--- src/rtl/hazard_stall_ctrl.sv ---
// Load-use / taken-branch hazard controller for the 5-stage pipe: drives PC and IF/ID enables,
// the IF/ID flush and the ID/EX bubble, with multi-cycle stall/flush windows and event counters.
module hazard_stall_ctrl #(
    parameter int unsigned register_addr = 5,
    parameter int unsigned STALL_CYCLES  = 1,
    parameter int unsigned FLUSH_CYCLES  = 1,
    parameter int unsigned CNT_W         = 16
) (
    input  logic                     clk,
    input  logic                     rstn,
    input  logic [register_addr-1:0] id_rs,
    input  logic [register_addr-1:0] id_rt,
    input  logic                     id_uses_rt,
    input  logic                     mem_r_pip,
    input  logic [register_addr-1:0] rt_pip,
    input  logic                     branch_taken,
    input  logic                     cnt_clr,
    output logic                     pc_w_en,
    output logic                     ifid_w_en,
    output logic                     ifid_flush,
    output logic                     stall_ctr,
    output logic                     busy,
    output logic [CNT_W-1:0]         stall_cnt,
    output logic [CNT_W-1:0]         flush_cnt
);

    localparam int unsigned REM_MAX = (STALL_CYCLES > FLUSH_CYCLES) ? STALL_CYCLES : FLUSH_CYCLES;
    localparam int unsigned REM_W   = (REM_MAX > 1) ? $clog2(REM_MAX + 1) : 1;
    localparam logic [REM_W-1:0] STALL_REM =
        (STALL_CYCLES > 1) ? REM_W'(STALL_CYCLES - 2) : '0;
    localparam logic [REM_W-1:0] FLUSH_REM =
        (FLUSH_CYCLES > 1) ? REM_W'(FLUSH_CYCLES - 2) : '0;

    typedef enum logic [1:0] {StRun, StStall, StFlush} state_e;

    state_e           state_q, state_d;
    logic [REM_W-1:0] rem_q, rem_d;
    logic [CNT_W-1:0] stall_cnt_q, flush_cnt_q;
    logic             haz;
    logic             stall_inc, flush_inc;

    // rt_pip==0 excludes r0, so a zero source register can never match.
    assign haz = mem_r_pip && (rt_pip != '0) &&
                 ((rt_pip == id_rs) || (id_uses_rt && (rt_pip == id_rt)));

    always_comb begin
        state_d    = state_q;
        rem_d      = rem_q;
        pc_w_en    = 1'b1;
        ifid_w_en  = 1'b1;
        ifid_flush = 1'b0;
        stall_ctr  = 1'b0;
        stall_inc  = 1'b0;
        flush_inc  = 1'b0;

        if (branch_taken) begin
            // A taken branch overrides any stall or flush in progress.
            ifid_flush = 1'b1;
            stall_ctr  = 1'b1;
            flush_inc  = 1'b1;
            if (FLUSH_CYCLES > 1) begin
                state_d = StFlush;
                rem_d   = FLUSH_REM;
            end else begin
                state_d = StRun;
                rem_d   = '0;
            end
        end else begin
            unique case (state_q)
                StRun: begin
                    if (haz) begin
                        pc_w_en   = 1'b0;
                        ifid_w_en = 1'b0;
                        stall_ctr = 1'b1;
                        stall_inc = 1'b1;
                        if (STALL_CYCLES > 1) begin
                            state_d = StStall;
                            rem_d   = STALL_REM;
                        end
                    end
                end
                StStall: begin
                    pc_w_en   = 1'b0;
                    ifid_w_en = 1'b0;
                    stall_ctr = 1'b1;
                    if (rem_q == '0) state_d = StRun;
                    else             rem_d   = rem_q - 1'b1;
                end
                StFlush: begin
                    ifid_flush = 1'b1;
                    stall_ctr  = 1'b1;
                    if (rem_q == '0) state_d = StRun;
                    else             rem_d   = rem_q - 1'b1;
                end
                default: begin
                    state_d = StRun;
                    rem_d   = '0;
                end
            endcase
        end

        // Outputs are forced to the idle pattern while reset is held.
        if (!rstn) begin
            pc_w_en    = 1'b1;
            ifid_w_en  = 1'b1;
            ifid_flush = 1'b0;
            stall_ctr  = 1'b0;
        end
    end

    always_ff @(posedge clk) begin
        if (!rstn) begin
            state_q     <= StRun;
            rem_q       <= '0;
            stall_cnt_q <= '0;
            flush_cnt_q <= '0;
        end else begin
            state_q <= state_d;
            rem_q   <= rem_d;
            if (cnt_clr) begin
                stall_cnt_q <= '0;
                flush_cnt_q <= '0;
            end else begin
                if (stall_inc && (stall_cnt_q != '1)) stall_cnt_q <= stall_cnt_q + 1'b1;
                if (flush_inc && (flush_cnt_q != '1)) flush_cnt_q <= flush_cnt_q + 1'b1;
            end
        end
    end

    assign busy      = rstn && (state_q != StRun);
    assign stall_cnt = stall_cnt_q;
    assign flush_cnt = flush_cnt_q;

endmodule

--- config.mk ---
export PLATFORM = ihp-sg13g2
export DESIGN_NAME = hazard_stall_ctrl
export DESIGN_NICKNAME = d
export VERILOG_FILES = /design/src/rtl/hazard_stall_ctrl.sv
export SDC_FILE = /design/constraint.sdc
export NUM_CORES = 1
export LEC_CHECK = 0
export BUFFER_PORTS_ARGS = -buffer_cell sg13g2_buf_2
export CAP_MARGIN = 40
export CORE_MARGIN = 22
export CORE_UTILIZATION = 45
export DETAILED_ROUTE_END_ITERATION = 10
export GPL_ROUTABILITY_DRIVEN = 0
export HOLD_SLACK_MARGIN = 0.02
export PLACE_DENSITY = 0.71
export SLEW_MARGIN = 10
export SYNTH_ARGS = -nofsm -noshare
export SYNTH_HDL_FRONTEND = slang
export SYNTH_SLANG_ARGS = --single-unit
--- constraint.sdc ---
create_clock -name clk -period 1.6 [get_ports clk]
set_input_delay 0.32 -clock clk [delete_from_list [all_inputs] [get_ports clk]]
set_output_delay 0.32 -clock clk [all_outputs]
set_load 0.01 [all_outputs]
## Yosys cells after proc, flatten, opt, wreduce, memory -nomap -nowiden

Index checks and enable logic that the tools add are counted.

- Add/subtract/negate cells: 3
- Equal/unequal tests: 7
- Multiplexer cells: 18
- Bitwise gates (word level): 2
- Reductions and logical operators: 14

Operators by type and width:

| cell | number |
|---|---|
| $add 16x1->16 const B | 2 |
| $ne 16x16->1 const B | 2 |
| $mux 1 | 13 |
| $eq 5x5->1 | 2 |
| $logic_and 1x1->1 | 6 |
| $pmux 1 s2 | 3 |
| $reduce_or 2->1 | 3 |
| $reduce_bool 5->1 | 1 |
| $pmux 2 s2 | 1 |
| $eq 2x1->1 const B | 1 |
| $eq 2x2->1 const B | 1 |
| $logic_not 2->1 | 1 |
| $mux 2 | 1 |
| $ne 2x2->1 const B | 1 |
| $not 1->1 | 2 |
| $reduce_and 2->1 | 1 |
| $reduce_bool 2->1 | 1 |
| $logic_or 1x1->1 | 1 |
| $sub 1x1->1 const B | 1 |

- Bits in registers: 35
- Output and inout bits: 37
- Logic and storage cells: 48

## Longest topological paths before layout

Gate-level depths: netlist of the first run.

- Depth in word-level cells: 8
- Depth in mapped cells: 7
- Depth with buffers taken out: 5

## Worst setup path before layout of the first run

OpenSTA, ideal clock, no wires.

- Path type: in2out
- Start point: input port rt_pip[1]
- End point: output port pc_w_en
- Data arrival time: 1.155 ns
- Data required time: 1.280 ns
- Slack: 0.125 ns
- Cell stages on the path: 7
- Path buffers: 2
- Cells stage by stage: xor2_1 nor4_1 a22oi_1 buf_1 nor3_1 nand2_1 buf_1

- Word-level cells in the longest chain between the ends: 8
- Elaborated cells between the ends (all ways): 11
- Those cells by class: 2 x eq/ne; 4 x mux; 5 x reduce/logical

Ends and longest elaborated chain:

| what | RTL line | source |
|---|---|---|
| start: declaration | 15 | `input logic [register_addr-1:0] rt_pip,` |
| $eq 5x5->1 | 44 | `((rt_pip == id_rs) \|\| (id_uses_rt && (rt_pip == id_rt)));` |
| $logic_and 1x1->1 | 44 |  |
| $logic_or 1x1->1 | 44 |  |
| $logic_and 1x1->1 (*) | 43 | `assign haz = mem_r_pip && (rt_pip != '0) &&` |
| $mux 1 (*) | - |  |
| $pmux 1 s2 (*) | - |  |
| $mux 1 (*) (2 in series) | - |  |
| end: declaration | 18 | `output logic pc_w_en,` |

Mark *: on every way between the ends. The rest lies on a longest branch, timed or not.

## Worst setup path in the final report of the first run

- Start point: input port rt_pip[1]
- End point: output port pc_w_en

- Word-level cells in the longest chain between the ends: 8
- Elaborated cells between the ends (all ways): 11
- Those cells by class: 2 x eq/ne; 4 x mux; 5 x reduce/logical

Ends and longest elaborated chain:

| what | RTL line | source |
|---|---|---|
| $eq 5x5->1 | 44 |  |
| $logic_and 1x1->1 | 44 |  |
| $logic_or 1x1->1 | 44 |  |
| $logic_and 1x1->1 (*) | 43 |  |
| $mux 1 (*) | 71 | `if (haz) begin` |
| $pmux 1 s2 (*) | 69 | `unique case (state_q)` |
| $mux 1 (*) | 56 | `if (branch_taken) begin` |
| $mux 1 (*) | 103 | `if (!rstn) begin` |

Marked as above.

==> metrics, run 1 <==
Clk Latency, worst-skew pair between 0.2 and 0.25 ns; slew margin rel. 86.9%; setup TNS 0 ns; CTS Root Cell buf_4; status complete, no violations; Pre-antenna DRT Iters 4; max-cap violations 0; Routed WL per cell 21.6 um; pins over their fanout limit 0; placed cells between 300 and 400; clk sinks 32; Initial Utilization 46.5%; clock-pin slew on the worst setup and hold paths approximately 0.030 ns; Primary FF master, synth dfrbpq_1; WP data required 1.28 ns; std cell rows 23; Tcrit/Tclk final 92.1%; commonest non-fill, non-tap cell in the layout buf_2; # IOs 58; Crit. End Element primary output; Post-DRT Antenna Nets 0; worst setup margin approximately 0.13 ns; DRT iter0 DRCs 81; hold buffers post-CTS 0; NumNets Final 362; GR Layer Usage Metal4 0%; Crit Path Category in -> out; Period minus WS final 1.47 ns; Setup crit start kind input pin; Ant. Diodes 0; critical path peak fanout 4; dpl ws 0.0231 ns; pwr dens 347 nW/um2; layout cell share with drive strength beyond 1 20.4%; grt ovf 0; Fmax between 0.6 and 0.7 GHz; GRT Util Overall 5.78%; Total Die Area 17,900 um2; final WL 7320 um; fin cells 339; CTS tree done; grt Metal2 use 15.7%; Final setup viols 0; endpoints failing hold 0; Seq/Total Area, Yosys between 40 and 50%; FF-to-FF path depth 5; area share of the largest cell type after synthesis between 40% and 50%; Slew Viols, Final 0; Finished Core Util approximately 58%; Resized Gates After CTS 0; Synth area leaders dfrbpq_1, nor2_1, mux2_1; VDD IR-drop max 2.67 mV; critical path endpoint pc_w_en; Clock Skews slightly below 0.009 ns; synthesized area 3630 um2; Ys Warns 1; worst reg2reg endpoint stall_cnt[12]; H-tree depth 3; Die Wd 134 um; Yosys cell types 29; PnR Total Power 0.00157 W; area growth from synthesis to layout 24.4%; Metal4 WL between 150 and 200 um; Yosys reg bits 32; most frequent cells in the layout buf_2, nor2_1, dfrbpq_1, tiehi, o21ai_1; RSZ-0062 raised after global routing false; Hold Crit Class reg -> reg; critical path launch point rt_pip[1]; Reg2Reg Setup Slack 0.27 ns; routed length on Metal2 4210 um; DR vias 1,875; Reg2Reg Launch Point stall_cnt[4]; Residual DRC 0; P_leak about 210 nW; Mapped Cells 241; TritonCTS Buffers 9; Tap Count 0; first-pass GRT wire length about 12,000 um; hpwl dp 5880 um; Metal3 Usage GRT 8.40%; leading area contributor after synthesis dfrbpq_1; Post-CTS Setup Bufs 0; largest net degree at the start of global routing 9; most used routing layer Metal2; clock buffer depth 2; syn_area_per_cell roughly 15 um2; drt via density around 5.5; core area 7800 um2; port buffer count 56; worst-margin pin slew 0.328 ns; antenna violations before repair 0; Arrival @ worst endpoint 1.15 ns; die span in y 134 um; Metal3 Wirelength 2940 um; number of global-route vias before repair 1,846
layout make-up:
| class | instances | area [um2] |
|---|---|---|
| sequential | 32 | 1570 |
| inverter | 14 | 76.2 |
| clock buffer | 9 | 131 |
| fill | 462 | 3280 |
| timing repair buffer | 72 | 635 |
| multi-input combinational | 179 | 1870 |
| tie | 33 | 240 |
per-layer routing:
layer	up-vias	part of all wire, %
Metal5	-	0
Metal4	0	2.3
Metal3	36	40
Metal2	806	58
Metal1	1033	-
kinds of logic (layout without fill, tap and decap cells):
group / Yosys count / count (layout) / synth area share [%]
DFF: 32 / 32 / 43.2
buffers and inverters: 28 / 95 / 4.95
and+or+nand+nor: 125 / 125 / 32.5
muxes: 11 / 11 / 5.49
AOI/OAI and AO/OA: 27 / 27 / 7.14
other: 2 / 33 / 0.400
xor gates and xnor gates: 16 / 16 / 6.39
stage by stage:
stage | instance area [um2] | hold WS [ns]
2_1_floorplan | 3860 | 0.315
5_1_grt | 4520 | 0.338
3_5_place_dp | 4390 | 0.317
3_3_place_gp | 4390 | 0.310
4_1_cts | 4520 | 0.328
6_report | 4520 | 0.327
registers in the layout, indices dropped and copies added (netlist names):
| register | count |
|---|---|
| flush_cnt | 16 |
| stall_cnt | 16 |
synth_stat cells, drive strengths merged, types with 2 or more instances:
library cell / n
nand2: 12
nand3: 12
xnor2: 7
and4: 3
inv: 14
and3: 2
and2: 13
o21ai: 15
dfrbpq: 32
nor3: 12
nand4: 11
a21oi: 8
a21o: 2
mux2: 11
or4: 6
xor2: 9
buf: 14
nor2: 34
nor4: 11
nor2b: 2
or3: 5
report_power, final:
group	internal, W	switching (W)
Combinational	0.0000373	0.0000558
Sequential	0.00108	0.00000145
Clock	0.000205	0.000186
Total	0.00133	0.000243
how the worst min path moves through the flow:
stage	startpoint	end	slack, ns	cells after the start
after global placement	flush_cnt[3]	flush_cnt[3]	0.31	2
final	flush_cnt[3]	flush_cnt[3]	0.33	2
after detailed placement	flush_cnt[3]	flush_cnt[3]	0.32	2
after global routing	branch_taken	flush_cnt[4]	0.34	3
after floorplan	flush_cnt[3]	flush_cnt[3]	0.31	2
after CTS	flush_cnt[3]	flush_cnt[3]	0.33	2
critical path, stage by stage:
cell and delay (ns):
buf_2 0.07, xor2_1 0.11, nor4_1 0.19, a22oi_1 0.16, nor3_1 0.13, nand2_1 0.09, buf_2 0.09
Power figures use the tool's default switching activity.
==> run 2, diff against run 1 <==
- CTS_BUF_LIST: not set -> sg13g2_buf_2
==> metrics, run 2 (same netlist as run 1, synthesis figures left out) <==
hold buffers post-CTS 0 (unchanged); DR vias 1,868 (-0.37%); Setup crit start kind input pin; core area 7800 um2 (unchanged); port buffer count 56 (unchanged); Die Wd 134 um (unchanged); GRT Util Overall 5.81% (+0.034 points); # IOs 58 (unchanged); Clk Latency, worst-skew pair 0.25 ns (+0.03 ns); PnR Total Power 0.00146 W (-6.9%); final WL 7350 um (+0.49%); DRT iter0 DRCs 77 (-4.9%); Ant. Diodes 0 (unchanged); Tcrit/Tclk final 92.0% (about the same); Crit. End Element primary output; largest net degree at the start of global routing 9 (unchanged); Crit path max-delay family simple AND/OR/NAND/NOR gates; Final setup viols 0 (unchanged); pwr dens 327 nW/um2 (-5.9%); CP dominant cell by count buf_2; layout cell share with drive strength beyond 1 20.4% (unchanged); worst-path cell chain buf_2 > xor2_1 > nor4_1 > a22oi_1 > o21ai_1 > and2_1 > buf_2; grt ovf 0 (unchanged); Tap Count 0 (unchanged); critical path peak fanout 4 (unchanged); slew margin rel. 86.6% (-0.31 points); WP buf/inv 2 (unchanged); TritonCTS Buffers 9 (unchanged); Final Hold Slack 0.321 ns (-0.00607 ns); H-tree depth 3 (unchanged); std cell rows 23 (unchanged); NumNets Final 362 (unchanged); pins over their fanout limit 0 (unchanged); area growth from synthesis to layout 23.1%; Fmax 0.679 GHz (about the same); WP data required 1.28 ns (about the same); hpwl dp 5880 um (unchanged); Arrival @ worst endpoint 1.15 ns (about the same); die span in y 134 um (unchanged); fill count 464 (+0.43%); antenna violations before repair 0 (unchanged); Crit Path Category in -> out; RSZ-0062 raised after global routing false; most frequent cells in the layout buf_2, nor2_1, dfrbpq_1, tiehi, o21ai_1; Routed WL per cell 21.7 um (+0.49%); worst-margin pin slew 0.335 ns (+0.00772 ns); Finished Core Util 57.3% (-0.63 points); clock-pin slew on the worst setup and hold paths 0.05 ns (+0.02 ns); Critical-path top delay cell nor4_1; CP max stage delay 0.19 ns (about the same); first-pass GRT wire length 11,500 um (-0.19%); Slew Viols, Final 0 (unchanged); CTS tree done; Post-DRT Antenna Nets 0 (unchanged); status complete, no violations; Post-CTS Setup Bufs 0 (unchanged); clk sinks 32 (unchanged); P_leak 216 nW (+1.0%); dpl ws 0.0231 ns (unchanged); max-cap violations 0 (unchanged); commonest non-fill, non-tap cell in the layout buf_2; Initial Utilization 46.5% (unchanged); Total Die Area 17,900 um2 (unchanged); worst setup margin 0.128 ns (+0.00109 ns); endpoints failing hold 0 (unchanged); CTS Root Cell buf_2; setup TNS 0 ns (unchanged); Residual DRC 0 (unchanged); Pre-antenna DRT Iters 4 (unchanged); Hold Crit Class in -> reg; Resized Gates After CTS 0 (unchanged); clock buffer depth 2 (unchanged); VDD IR-drop max 1.73 mV (-35%); Clock Skews 0.0142 ns (+0.00528 ns); number of global-route vias before repair 1,845 (-0.054%); Period minus WS final 1.47 ns (-0.00109 ns); drt via density 5.51 (-0.37%)
run 2: cell type report:
class	instances	area, um2	share of cell area, %
Multi-Input combinational cell	179	1870	41.8
Clock buffer	9	81.6	1.83
Inverter	14	76.2	1.70
Timing Repair Buffer	72	635	14.2
Tie cell	33	240	5.36
Sequential cell	32	1570	35.1
run 2: power by group:
part	internal (W)	switching (W)
Clock	0.000110	0.000177
Combinational	0.0000373	0.0000556
Sequential	0.00108	0.00000143
run 2: worst register-to-register path: cells and delay by family (launching register included):
family / cells / stage delay (ns)
DFF: 1 / 0.24
and+or+nand+nor: 4 / 0.86
AOI/OAI and AO/OA: 1 / 0.09
run 2: metal layers:
metal | vias up | track usage, % | wire length, um
Metal1 | 1030 | - | -
Metal2 | 798 | 15.8 | 4250
Metal3 | 40 | 8.40 | 2950
Metal4 | 0 | 0 | 147
Metal5 | - | 0 | 0
run 2: metrics by stage:
stage | cells | area (um2)
finish | 339 | 4470
global route | 339 | 4470
CTS | 339 | 4470
detailed placement | 330 | 4390
global placement | 330 | 4390
floorplan | 272 | 3860
run 2: worst paths after layout:
| path | startpoint | endpoint | slack (ns) | cells past startpoint |
|---|---|---|---|---|
| hold reg to reg | flush_cnt[3] | flush_cnt[3] | 0.33 | 2 |
| setup reg to reg | stall_cnt[4] | stall_cnt[12] | 0.26 | 5 |
| hold / removal | branch_taken | flush_cnt[4] | 0.32 | 3 |
| setup / recovery | rt_pip[1] | stall_ctr | 0.13 | 7 |
==> run 3, diff against run 2 <==
- PLACE_DENSITY: 0.71 -> 0.73
==> metrics, run 3 (same netlist as run 1, synthesis figures left out) <==
Tcrit/Tclk final 90.7% (-1.3 points); hpwl dp 5860 um (-0.41%); std cell rows 23 (unchanged); Setup crit start kind input pin; hold_sp branch_taken; NumNets Final 362 (unchanged); Clk Latency, worst-skew pair 0.25 ns (about the same); area growth from synthesis to layout 22.9%; DR vias 1,864 (-0.21%); P_leak 220 nW (+1.8%); PnR Total Power 0.00145 W (-0.35%); clk sinks 32 (unchanged); Crit Path Category in -> out; Crit. End Element primary output; Slew Viols, Final 0 (unchanged); Die Wd 134 um (unchanged); layout cell share with drive strength beyond 1 20.4% (unchanged); drt via density 5.50 (-0.21%); Residual DRC 0 (unchanged); Post-DRT Antenna Nets 0 (unchanged); hold buffers post-CTS 0 (unchanged); number of global-route vias before repair 1,904 (+3.2%); Pre-antenna DRT Iters 4 (unchanged); critical path peak fanout 4 (unchanged); RSZ-0062 raised after global routing false; largest net degree at the start of global routing 9 (unchanged); Net Sw Frac 15.8% (-0.28 points); clock share of power 19.4% (-0.3 points); Routed WL per cell 21.2 um (-2.1%); first-pass GRT wire length 11,600 um (+0.69%); Ant. Diodes 0 (unchanged); GRT Util Overall 5.84% (+0.023 points); status complete, no violations; net load switching power 0.000230 W (-2.1%); clock-pin slew on the worst setup and hold paths 0.05 ns (about the same); Fmax 0.689 GHz (+1.4%); FF-to-FF path depth 6 (+1); Tap Count 0 (unchanged); H-tree depth 3 (unchanged); cell area after layout 4470 um2 (-0.12%); Hold Crit Class in -> reg; clock buffer depth 2 (unchanged); Initial Utilization 46.5% (unchanged); # IOs 58 (unchanged); Reg2Reg Launch Point stall_cnt[11]; Total Die Area 17,900 um2 (unchanged); WP data required 1.28 ns (about the same); sequential power share 74.2% (+0.3 points); DRT iter0 DRCs 121 (+57%); TritonCTS Buffers 9 (unchanged); commonest non-fill, non-tap cell in the layout buf_2; VDD IR-drop max 1.94 mV (+12%); slew margin rel. 88.0% (+1.4 points); Final setup viols 0 (unchanged); worst-margin pin slew 0.301 ns (-0.0342 ns); most frequent cells in the layout buf_2, nor2_1, dfrbpq_1, tiehi, o21ai_1; Post-CTS Setup Bufs 0 (unchanged); Hold EP flush_cnt[4]; combinational power share 6.3% (about the same); endpoints failing hold 0 (unchanged); placed cell area 4380 um2 (-0.12%); setup TNS 0 ns (unchanged); Resized Gates After CTS 0 (unchanged); Arrival @ worst endpoint 1.13 ns (-0.02 ns); pins over their fanout limit 0 (unchanged); pwr dens 326 nW/um2 (-0.23%); CTS Root Cell buf_2; core area 7800 um2 (unchanged); Clock Skews 0.00913 ns (-0.00510 ns); Reg2Reg Setup Slack 0.27 ns (about the same); die span in y 134 um (unchanged); antenna violations before repair 0 (unchanged); worst reg2reg endpoint stall_cnt[1]; final WL 7200 um (-2.1%); Period minus WS final 1.45 ns (-0.0201 ns); CTS tree done; Cell Int Power 0.00123 W (about the same); fill count 456 (-1.7%); grt ovf 0 (unchanged); port buffer count 56 (unchanged); hold path cells 3 (unchanged); max-cap violations 0 (unchanged)
==> run 3: layout make-up <==
cell class              count  area, um2  area share (%)
multi-input cells         179       1870            41.9
tie cells                  33        240            5.36
flip-flops and latches     32       1570            35.1
repair buffers             72        630            14.1
clock buffers               9       81.6            1.83
inverters                  14       76.2            1.71
==> run 3: metal layers <==
| layer | track usage, % | vias up | wire length (um) |
|---|---|---|---|
| Metal1 | - | 1027 | - |
| Metal2 | 15.6 | 811 | 4070 |
| Metal3 | 8.62 | 26 | 2990 |
| Metal4 | 0 | 0 | 138 |
| Metal5 | 0 | - | 0 |
==> run 3: worst max path at each step <==
stage          depth (start not counted)       from       endpoint
2_1_floorplan                          7  rt_pip[1]        pc_w_en
3_3_place_gp                           8  rt_pip[1]   stall_cnt[8]
5_1_grt                                7  rt_pip[1]      stall_ctr
4_1_cts                                7  rt_pip[1]        pc_w_en
3_5_place_dp                           8  rt_pip[1]  stall_cnt[10]
6_report                               7  rt_pip[1]      stall_ctr
==> run 3: power by group through the flow <==
stage                     Sequential [W]  Clock [W]  Combinational [W]
after detailed placement         0.00110          0          0.0000911
after floorplan                  0.00110          0          0.0000525
after CTS                        0.00108   0.000298          0.0000913
final                            0.00108   0.000283          0.0000921
after global placement           0.00110          0          0.0000893
after global routing             0.00108   0.000323           0.000103
==> run 3: through the flow <==
step,std cells,worst slack (ns),util [%],hold slack [ns]
floorplan,272,0.125,-,0.315
global placement,330,0.111,56.2,0.312
detailed placement,330,0.0357,56.2,0.325
CTS,339,0.142,57.2,0.326
global route,339,0.0695,57.2,0.324
finish,339,0.148,57.2,0.337
==> run 3: worst max-delay path, stage by stage <==
cell and delay [ns]:
buf_2 0.07, xor2_1 0.11, nor4_1 0.17, a22oi_1 0.15, o21ai_1 0.12, and2_1 0.11
buf_2 0.09
